File: src/rtl/oam_dma.sv
// OAM DMA engine. A CPU write to the DMA control register latches a source
// page. The engine then copies OAM_BYTES consecutive bytes from that page
// into OAM, one byte per CYCLES_PER_BYTE clocks. `active` is high for the
// whole transfer so that the bus arbiter can block CPU access to the source.
//
// Handshake: there is no valid/ready flow control. The source port is read
// combinationally: `dma_read_en` and `dma_addr` are held for a whole byte slot,
// and `dma_rdata` must be valid in the same cycle. The OAM port is a
// fire-and-forget strobe: `oam_write_en` is high for exactly one clock per byte.
module oam_dma #(
   parameter int          CYCLES_PER_BYTE = 4,
   parameter int          OAM_BYTES       = 160,
   parameter logic [15:0] DMA_REG_ADDR    = 16'hFF46
) (
   input  logic        clk,
   input  logic        reset,
   input  logic [15:0] cpu_addr,
   input  logic [7:0]  cpu_wdata,
   input  logic        cpu_write_en,
   input  logic        cpu_read_en,
   output logic [7:0]  cpu_rdata,
   output logic [15:0] dma_addr,
   output logic        dma_read_en,
   input  logic [7:0]  dma_rdata,
   output logic [7:0]  oam_addr,
   output logic [7:0]  oam_wdata,
   output logic        oam_write_en,
   output logic        active
);

   // A sub-counter of at least one bit keeps CYCLES_PER_BYTE == 1 legal.
   localparam int SUB_W = (CYCLES_PER_BYTE > 1) ? $clog2(CYCLES_PER_BYTE) : 1;
   localparam logic [SUB_W-1:0] SUB_LAST = SUB_W'(CYCLES_PER_BYTE - 1);
   localparam logic [7:0]       IDX_LAST = 8'(OAM_BYTES - 1);

   typedef enum logic [1:0] {
      IDLE  = 2'd0,
      SETUP = 2'd1,
      XFER  = 2'd2
   } state_t;

   state_t           state, state_nxt;
   logic [SUB_W-1:0] sub, sub_nxt;
   logic [7:0]       idx, idx_nxt;
   logic [7:0]       page;
   logic             reg_sel;
   logic             reg_wr;
   logic [15:0]      base;

   assign reg_sel = (cpu_addr == DMA_REG_ADDR);
   assign reg_wr  = cpu_write_en && reg_sel;

   // Pages 0xE0 and up are echo RAM; fold them back onto work RAM.
   assign base = (page >= 8'hE0) ? {page & 8'hDF, 8'h00} : {page, 8'h00};

   // Register readback is combinational and shows the page from the last edge.
   assign cpu_rdata = (cpu_read_en && reg_sel) ? page : 8'hFF;

   assign active = (state != IDLE);

   // Control register: latches the source page on every CPU write.
   always_ff @(posedge clk or negedge reset) begin
      if (!reset) begin
         page <= 8'hFF;
      end else if (reg_wr) begin
         page <= cpu_wdata;
      end
   end

   // State and counter registers.
   always_ff @(posedge clk or negedge reset) begin
      if (!reset) begin
         state <= IDLE;
         sub   <= '0;
         idx   <= 8'h00;
      end else begin
         state <= state_nxt;
         sub   <= sub_nxt;
         idx   <= idx_nxt;
      end
   end

   // Next-state logic; a register write restarts from SETUP in any state.
   always_comb begin
      state_nxt = state;
      sub_nxt   = sub;
      idx_nxt   = idx;
      unique case (state)
         IDLE: begin
            sub_nxt = '0;
            idx_nxt = 8'h00;
         end
         SETUP: begin
            if (sub == SUB_LAST) begin
               state_nxt = XFER;
               sub_nxt   = '0;
               idx_nxt   = 8'h00;
            end else begin
               sub_nxt = sub + 1'b1;
            end
         end
         XFER: begin
            if (sub == SUB_LAST) begin
               sub_nxt = '0;
               if (idx == IDX_LAST) begin
                  state_nxt = IDLE;
                  idx_nxt   = 8'h00;
               end else begin
                  idx_nxt = idx + 8'd1;
               end
            end else begin
               sub_nxt = sub + 1'b1;
            end
         end
         default: begin
            state_nxt = IDLE;
            sub_nxt   = '0;
            idx_nxt   = 8'h00;
         end
      endcase
      if (reg_wr) begin
         state_nxt = SETUP;
         sub_nxt   = '0;
         idx_nxt   = 8'h00;
      end
   end

   // Datapath outputs: driven only in XFER, idle values otherwise. The final
   // byte of a slot is still written when a restart lands on the same edge.
   always_comb begin
      dma_read_en  = 1'b0;
      dma_addr     = 16'h0000;
      oam_write_en = 1'b0;
      oam_addr     = 8'h00;
      oam_wdata    = 8'h00;
      if (state == XFER) begin
         dma_read_en  = 1'b1;
         dma_addr     = base + {8'h00, idx};
         oam_write_en = (sub == SUB_LAST);
         oam_addr     = idx;
         oam_wdata    = dma_rdata;
      end
   end

endmodule

File: config.mk
export PLATFORM = asap7
export DESIGN_NAME = oam_dma
export DESIGN_NICKNAME = d
export VERILOG_FILES = /design/src/rtl/oam_dma.sv
export SDC_FILE = /design/constraint.sdc
export NUM_CORES = 1
export LEC_CHECK = 0
export BUFFER_PORTS_ARGS = -buffer_cell BUFx2_ASAP7_75t_R
export CORE_ASPECT_RATIO = 0.9
export CORE_UTILIZATION = 43
export CORNER = TC
export CTS_BUF_LIST = BUFx4_ASAP7_75t_R BUFx8_ASAP7_75t_R BUFx16f_ASAP7_75t_R
export DETAILED_ROUTE_END_ITERATION = 6
export GPL_TIMING_DRIVEN = 0
export PLACE_DENSITY = 0.79
export SLEW_MARGIN = 15
export SYNTH_ARGS = -nofsm -noshare
export SYNTH_HDL_FRONTEND = slang
export SYNTH_SLANG_ARGS = --single-unit
File: constraint.sdc
# times in ps, capacitances in fF
create_clock -name clk -period 230 [get_ports clk]
set_input_delay 11.5 -clock clk [delete_from_list [all_inputs] [get_ports clk]]
set_output_delay 11.5 -clock clk [all_outputs]
set_load 3 [all_outputs]
# Word level (Yosys, flattened, before mapping)
# Cells that the tools add are included.
[classes] add_sub_neg=3 magnitude_cmp=1 n_eq_ne=9 n_mux=20 reduce_logical=7
[ops] op="$mux 8" count=7
[ops] op="$add 16x8->16" count=1
[ops] op="$eq 16x16->1 const B" count=1
[ops] op="$mux 16" count=1
[ops] op="$pmux 8 s2" count=1
[ops] op="$mux 14" count=1
[ops] op="$mux 2" count=7
[ops] op="$ne 3x3->1 const B" count=3
[ops] op="$add 8x1->8 const B" count=1
[ops] op="$eq 8x8->1 const B" count=1
[ops] op="$ge 8x8->1 const B" count=1
[ops] op="$pmux 2 s3" count=1
[ops] op="$eq 2x2->1 const B" count=2
[ops] op="$reduce_and 4->1" count=1
[ops] op="$add 2x1->2 const B" count=1
[ops] op="$eq 2x1->1 const B" count=1
[ops] op="$logic_and 1x1->1" count=2
[ops] op="$logic_not 2->1" count=1
[ops] op="$mux 1" count=2
[ops] op="$ne 2x2->1 const B" count=1
[ops] op="$reduce_and 2->1" count=1
[ops] op="$reduce_bool 2->1" count=1
[ops] op="$reduce_or 2->1" count=1
[word_totals] register_bits=20 input_bits=36 out_inout_bits=43 word_cells=44

# Longest topological paths before layout
# Gate-level depths: netlist (run 1).
[depth] ltp_word=5 ltp_mapped=6 mapped_depth_nobuf=5

# Worst setup path after synthesis (run 1)
# OpenSTA, ideal clock, no wires.
[synth_path] path_kind="register to register" startpoint="register idx[2]" endpoint="register idx[5]" setup_time_ps=19.7 arrival_time_ps=224.4 t_required_ps=210.3 slack_ps=-14.1 stages_incl_launch_ff=5 n_path_buf=0 synth_period_minus_slack_ps=244.1 cell_sequence="DFFASRHQNx1 > OR5x1 > AO21x1 > XOR2x2 > AND3x2"
[synth_between] elab_chain_len=5 word_cells_on_any_way=6 cone_classes="add/sub (1); eq/ne (1); mux (4)"
[synth_lines] element="start, declared" line_no="44" source="logic [7:0] idx, idx_nxt;"
[synth_lines] element="start signal, assigned" line_no="79" source="idx <= idx_nxt;"
[synth_lines] element="$add 8x1->8 or $eq 8x8->1 (tied branches)" line_no="109, 105"
[synth_lines] element="$mux 8 (*)" line_no="105" source="if (idx == IDX_LAST) begin"
[synth_lines] element="$mux 8 (*)" line_no="103" source="if (sub == SUB_LAST) begin"
[synth_lines] element="$pmux 8 s2 (*)" line_no="88" source="unique case (state)"
[synth_lines] element="$mux 8 (*)" line_no="121" source="if (reg_wr) begin"
# Every way passes the cells marked *; elsewhere a longest branch is shown, timed or not. The select of a mux whose other input is x is not followed.
# A chain may end at the register's enable or synchronous reset.

# Worst setup path after layout (run 1)
[layout_path] startpoint="register state[1]" endpoint="output oam_addr[6]"
[layout_between] elab_chain_len=2
[layout_lines] element="start, declared" line_no="42" source="state_t state, state_nxt;"
[layout_lines] element="start signal, assigned" line_no="77" source="state <= state_nxt;"
[layout_lines] element="$eq 2x2->1" line_no="136" source="if (state == XFER) begin"
[layout_lines] element="$mux 8" line_no="136"
[layout_lines] element="end, declared" line_no="25" source="output logic [7:0] oam_addr,"
# Every way passes these cells.

==> results.yml, run 1 <==
layout:
  syn_to_final_growth_pct: 66.8
  fin_nets: 329
  post_route_cells_drive_above_1_share_pct: 56.8
  fill_cells: 213
  layout_common_cells: "BUFx2 (52), BUFx3 (37), BUFx6f (26), INVx1 (22)"
  final_area_um2: 34.5
  antenna_cells: 0
  fin_cells: 340
  mostFrequentLayoutCell: "BUFx2"
placement:
  place_ws_ps: -29.3
  port_buffers: 78
  dp.cells: 313
  placedInstanceArea_um2: 28.8
  dp_hpwl_um: 400
  place.gp.congestion: 0.502
timing:
  skew_ps: 2.51
  rsz0062_at_grt: "yes"
  setup_viol: 43
  setup_slack_ps: -29.2
  final_max_slew_viol_count: 0
  whs_ps: 8.36
  fin_crit_ps: 259
  tightest_slew_ps: 67.5
  fmax_mhz: 3860
  hold_violations: 0
  timing.final.crit_share_pct: 113
  max_slew_margin_pct: 78.9
cts:
  cts.sinks: 20
  clkTransAtPathRegs_ps: 22
  cts_htree_levels: 1
  cts_made_buffers: 3
  insertion_delay_ps: 52
  cts_tree: "built"
  cts_buffer_depth: 2
  clockRootBuffer: "BUFx4"
pwr:
  ir_drop_v: 0.00189
  leakagePower_nw: 41.5
  p_total_mw: 0.146
  switchingPower_mw: 0.0426
  p_sw_share_pct: 29.2
  power_frac_seq_pct: 37.7
  p_comb_share_pct: 14.6
  power.density_mw_per_mm2: 4220
  power_frac_clock_pct: 47.7
  intPower_mw: 0.103
global_routing:
  top_usage_layer: "M2"
  grt_pass1_vias: 1956
  grt_max_degree: 15
  grt_pass1_wl_um: 932
  m2_usage_pct: 20.0
  m3_usage_pct: 16.9
  grtUsagem4_pct: 2.71
  groute.usage.overall_pct: 8.89
  overflow: 0
critical_path:
  crit_type: "reg2out"
  start_kind: "register"
  r2r_cells: 5
  reg2reg_from: "state[1]$_DFFE_PN0P_"
  critPathRequiredTime_ps: 219
  worst-path-max-fanout: 5
  regToRegEndpoint: "idx[5]$_DFFE_PN0P_"
  arrival_ps: 248
  ff2ff_setup_slack_ps: -19
  cp-end-kind: "output port"
route:
  firstDrtPassIters: 3
  vias_per_cell: 6.39
  wl_m4_um: 80
  wl_m3_um: 313
  drc: 0
  vias: 2174
  wl_per_cell_um: 1.89
  wl_um: 644
  drt-initial-drc-count: 34
  drt-m2-wl_um: 211
  antenna_left: 0
floorplan:
  dieArea_um2: 79.9
  rows: 24
  die_w_um: 9.31
  ioPinCount: 79
  core-area_um2: 46.9
  die_h_um: 8.58
  initial_core_util_pct: 44.2
outcome:
  status: "finished with violations"
  violations: "negative setup slack"
yosys:
  yosys_warnings: 1
  synth_cell_types: 26
  synth-seq-cells: 20
  seq_area_frac_synth_pct: 36.6
  syn_area_um2: 20.7
  avgSynthCellArea_um2: 0.123
  syn_inst: 168
hold_path:
  hp-class: "in2async"
flow_run:
  maxCapViolations: 0
metal layers:
| layer | part of all wire (%) | up-vias |
|---|---|---|
| M2 | 33 | 1109 |
| M7 | 0 | - |
| M6 | 0 | 0 |
| M1 | - | 797 |
| M4 | 12 | 52 |
| M5 | 6.1 | 0 |
| M3 | 49 | 216 |
power groups by stage:
stage	sequential, mW	combinational, mW	clock, mW
2_1_floorplan	0.0567	0.00540	0
3_3_place_gp	0.0567	0.0192	0
3_5_place_dp	0.0567	0.0195	0
4_1_cts	0.0549	0.0208	0.0691
5_1_grt	0.0548	0.0225	0.0736
6_report	0.0549	0.0213	0.0695
cells in the mapped netlist, drive strengths merged:
cell,instances,area share (%)
AND2,2,1.4
AND3,27,12
AND4,9,4.6
AND5,1,0.56
AO21,7,3.0
AOI211,2,1.7
BUF,17,6.4
DFFASRHQN,20,37
INV,25,5.4
NAND2,16,6.8
NOR2,6,2.5
OA21,8,3.9
OA211,1,0.56
OAI21,1,0.56
OR2,5,2.1
OR3,1,0.42
OR4,4,2.0
OR5,10,5.6
TIEHI,1,0.21
XNOR2,2,1.5
XOR2,3,2.3
stage by stage:
step,util [%],setup TNS [ps]
finish,73.6,-653
CTS,71.5,-415
global placement,61.3,-188
floorplan,-,-29.2
detailed placement,61.3,-223
global route,73.6,-888
worst max path at each step:
stage	slack, ps	startpoint	cells after the start	endpoint
global placement	-27	state[1]$_DFFE_PN0P_	6	oam_addr[3]
detailed placement	-29	state[1]$_DFFE_PN0P_	6	oam_addr[3]
finish	-29	state[1]$_DFFE_PN0P_	7	oam_addr[6]
CTS	-23	state[1]$_DFFE_PN0P_	6	oam_addr[0]
floorplan	-10	idx[2]$_DFFE_PN0P_	4	idx[5]$_DFFE_PN0P_
global route	-37	state[1]$_DFFE_PN0P_	7	oam_addr[1]
sequential cells by signal, indices dropped and copies added (netlist names):
register  count
state         2
idx           8
page          8
sub           2
layout make-up:
| class | instances | area (µm²) | area share (%) |
|---|---|---|---|
| Tap cell | 48 | 1.40 | 4.05 |
| Clock buffer | 4 | 0.481 | 1.39 |
| Buffer | 17 | 1.92 | 5.57 |
| Tie cell | 20 | 0.875 | 2.53 |
| Timing Repair Buffer | 101 | 9.54 | 27.6 |
| Inverter | 25 | 1.14 | 3.29 |
| Multi-Input combinational cell | 105 | 11.6 | 33.6 |
| Sequential cell | 20 | 7.58 | 22.0 |
kinds of logic (layout without fill, tap and decap cells):
group	after synthesis	count (layout)	share of synthesized area, %
AND/OR/NAND/NOR	81	81	37.8
buffers and inverters	42	147	11.8
AO/OA/AOI/OAI	19	19	9.72
flip-flops	20	20	36.6
other	1	20	0.211
XOR/XNOR	5	5	3.87
worst max-delay path: stages, from the launching register on:
cell and delay, ps:
DFFASRHQNx1 68, INVx2 16, BUFx6f 20, NAND2x2 12
BUFx6f 26, NOR2x2 12, BUFx3 22, BUFx6f 17
what timing repair did:
action,4_1_cts,5_1_grt
setup buffers,14,3
cloned,2,0
resized for setup,80,13
pin swaps,10,8
endpoints found under the hold margin,20,0
hold buffers,4,0
endpoints found under the setup margin,44,41
(Power assumes the default switching activity.)
==> run 2: changes to the inputs <==
CELL_PAD_IN_SITES_DETAIL_PLACEMENT = 2   (was unset)
CELL_PAD_IN_SITES_GLOBAL_PLACEMENT = 2   (was unset)
CORE_UTILIZATION = 25   (was 43)
==> run 2 against run 1 <==
Effect of this change: the flow still finishes with violations (negative setup slack); clock-buffer cell count down 1; flip-flop and latch count did not move; cell area increased by 2.7%; via count shrank 1.7%; first-iteration DRC count stayed put; total power decreased by 5.8%; routed wire length increased by 14%; sequential share of layout area shrank 0.57 points; die area rose by 54%; fmax shrank 1.0%; final cell count rose by 5.6%; register-to-register slack got worse by 3 ps.
==> results.yml, run 2 (synthesis results as in run 1) <==
outcome:
  status: "finished with violations"
  violations: "negative setup slack"
global_routing:
  grt_pass1_wl_um: 1070
  grt_pass1_vias: 2127
  groute.usage.overall_pct: 6.77
  overflow: 0
  grt_max_degree: 21
floorplan:
  initial_core_util_pct: 25.9
  dieArea_um2: 123
  core-area_um2: 80.0
  die_h_um: 10.6
  rows: 31
  ioPinCount: 79
  die_w_um: 11.6
timing:
  final_max_slew_viol_count: 0
  skew_ps: 3.15
  setup_viol: 42
  setup_slack_ps: -31.9
  rsz0062_at_grt: "yes"
  max_slew_margin_pct: 67.2
  fmax_mhz: 3820
  fin_crit_ps: 262
  tightest_slew_ps: 105
  timing.final.crit_share_pct: 114
  hold_violations: 0
layout:
  post_route_cells_drive_above_1_share_pct: 57.6
  fin_util_pct: 44.3
  mostFrequentLayoutCell: "BUFx2"
  antenna_cells: 0
  fill_cells: 530
  fin_cells: 359
  fin_nets: 334
  reg.largest.list: "idx (8), page (8)"
  layout_common_cells: "BUFx2 (48), BUFx3 (44), BUFx6f (28), INVx1 (22)"
  syn_to_final_growth_pct: 71.2
critical_path:
  slowest_delay_ps: 69
  cp-end-kind: "output port"
  start_kind: "register"
  critPathRequiredTime_ps: 219
  cp_slowest_cell: "DFFASRHQNx1"
  crit_type: "reg2out"
  arrival_ps: 250
  critical_path.cell_chain: "BUFx3, NAND2x2, BUFx6f, NOR2x2, BUFx3, BUFx6f"
  worst-path-max-fanout: 4
  path_buf_inv: 4
  path_delay_family: "buffers and inverters"
route:
  wl_m4_um: 60
  drc: 0
  vias: 2137
  firstDrtPassIters: 3
  drt-initial-drc-count: 34
  antenna_left: 0
  drt-m2-wl_um: 262
  vias_per_cell: 5.95
  wl_per_cell_um: 2.04
  wl_m3_um: 369
  wl_um: 731
flow_run:
  maxCapViolations: 0
pwr:
  p_comb_share_pct: 15.3
  power_frac_clock_pct: 44.7
  p_sw_share_pct: 34.2
  power_frac_seq_pct: 40.0
  switchingPower_mw: 0.0470
  power.density_mw_per_mm2: 3870
  ir_drop_v: 0.00168
  p_total_mw: 0.137
  intPower_mw: 0.0902
  leakagePower_nw: 43.1
cts:
  clockRootBuffer: "BUFx4"
  cts_made_buffers: 3
  cts_htree_levels: 1
  cts_tree: "built"
  cts_buffer_depth: 2
  cts.sinks: 20
  clkTransAtPathRegs_ps: 24
  insertion_delay_ps: 54
placement:
  dp_hpwl_um: 492
  dp.cells: 327
  port_buffers: 78
  place.gp.congestion: 0.542
hold_path:
  hp-class: "in2reg"
run 2: changes by cell type in the layout (fill, tap and decap cells not counted):
| cell | before | now |
|---|---|---|
| BUFx3 | 37 | 44 |
| INVx3 | 0 | 1 |
| BUFx6f | 26 | 28 |
| BUFx8 | 1 | 0 |
| BUFx2 | 52 | 48 |
run 2: metal layers:
layer | part of all wire (%) | GRT usage (%) | vias to the layer above
M1 | - | - | 807
M2 | 36 | 14.1 | 1167
M3 | 50 | 14.1 | 124
M4 | 8.2 | 1.84 | 39
M5 | 5.2 | 2.88 | 0
M6 | 0 | 0 | 0
M7 | 0 | 0 | -
run 2: worst paths after layout:
check                      slack [ps]  cells past startpoint                  end                  from
setup / recovery                  -32                      6          oam_addr[7]  state[0]$_DFFE_PN0P_
hold / removal                      8                      3  page[4]$_DFFE_PN1P_          cpu_wdata[4]
setup reg to reg                  -22                      5   idx[3]$_DFFE_PN0P_  state[0]$_DFFE_PN0P_
hold reg to reg                    80                      2  page[3]$_DFFE_PN1P_   page[3]$_DFFE_PN1P_
max in group asynchronous         156                      4  page[5]$_DFFE_PN1P_                 reset
min in group asynchronous          15                      4   idx[1]$_DFFE_PN0P_                 reset
run 2: layout make-up:
cell class	count	area [µm²]	share of cell area [%]
buffer	16	1.88	5.31
clock buffer	3	0.306	0.864
sequential	20	7.58	21.4
timing repair buffer	107	10.2	28.8
multi-input combinational	105	11.6	32.7
clock inverter	1	0.0729	0.206
inverter	25	1.14	3.21
tie	20	0.875	2.47
tap	62	1.81	5.10
run 2: worst reg2reg max path, stage by stage, from the launching register on:
cell and delay [ps]:
DFFASRHQNx1 69, BUFx3 30, XOR2x2 46, AOI211x1 29
XNOR2x2 36, AND3x2 28
run 2: power groups by stage:
| stage | combinational (mW) | sequential [mW] | clock (mW) |
|---|---|---|---|
| 2_1_floorplan | 0.00540 | 0.0567 | 0 |
| 6_report | 0.0210 | 0.0548 | 0.0613 |
| 3_3_place_gp | 0.0194 | 0.0567 | 0 |
| 3_5_place_dp | 0.0199 | 0.0567 | 0 |
| 5_1_grt | 0.0224 | 0.0548 | 0.0650 |
| 4_1_cts | 0.0208 | 0.0548 | 0.0618 |
run 2: metrics by stage:
| stage | worst slack, ps | instance area (µm²) | setup TNS, ps | hold WS (ps) |
|---|---|---|---|---|
| finish | -31.9 | 35.4 | -691 | 7.82 |
| global route | -39.2 | 35.4 | -1016 | 7.14 |
| CTS | -26.5 | 33.7 | -547 | 7.30 |
| detailed placement | -31.0 | 29.2 | -260 | 30.2 |
| global placement | -28.8 | 29.2 | -232 | 29.6 |
| floorplan | -10.2 | 21.7 | -29.2 | -15.2 |
run 2: timing repair:
item	CTS	global route
setup endpoints to repair	44	43
hold buffers	3	0
pin swaps	9	5
gates cloned	2	0
hold endpoints to repair	20	0
setup buffers	19	6
resized for setup	71	28
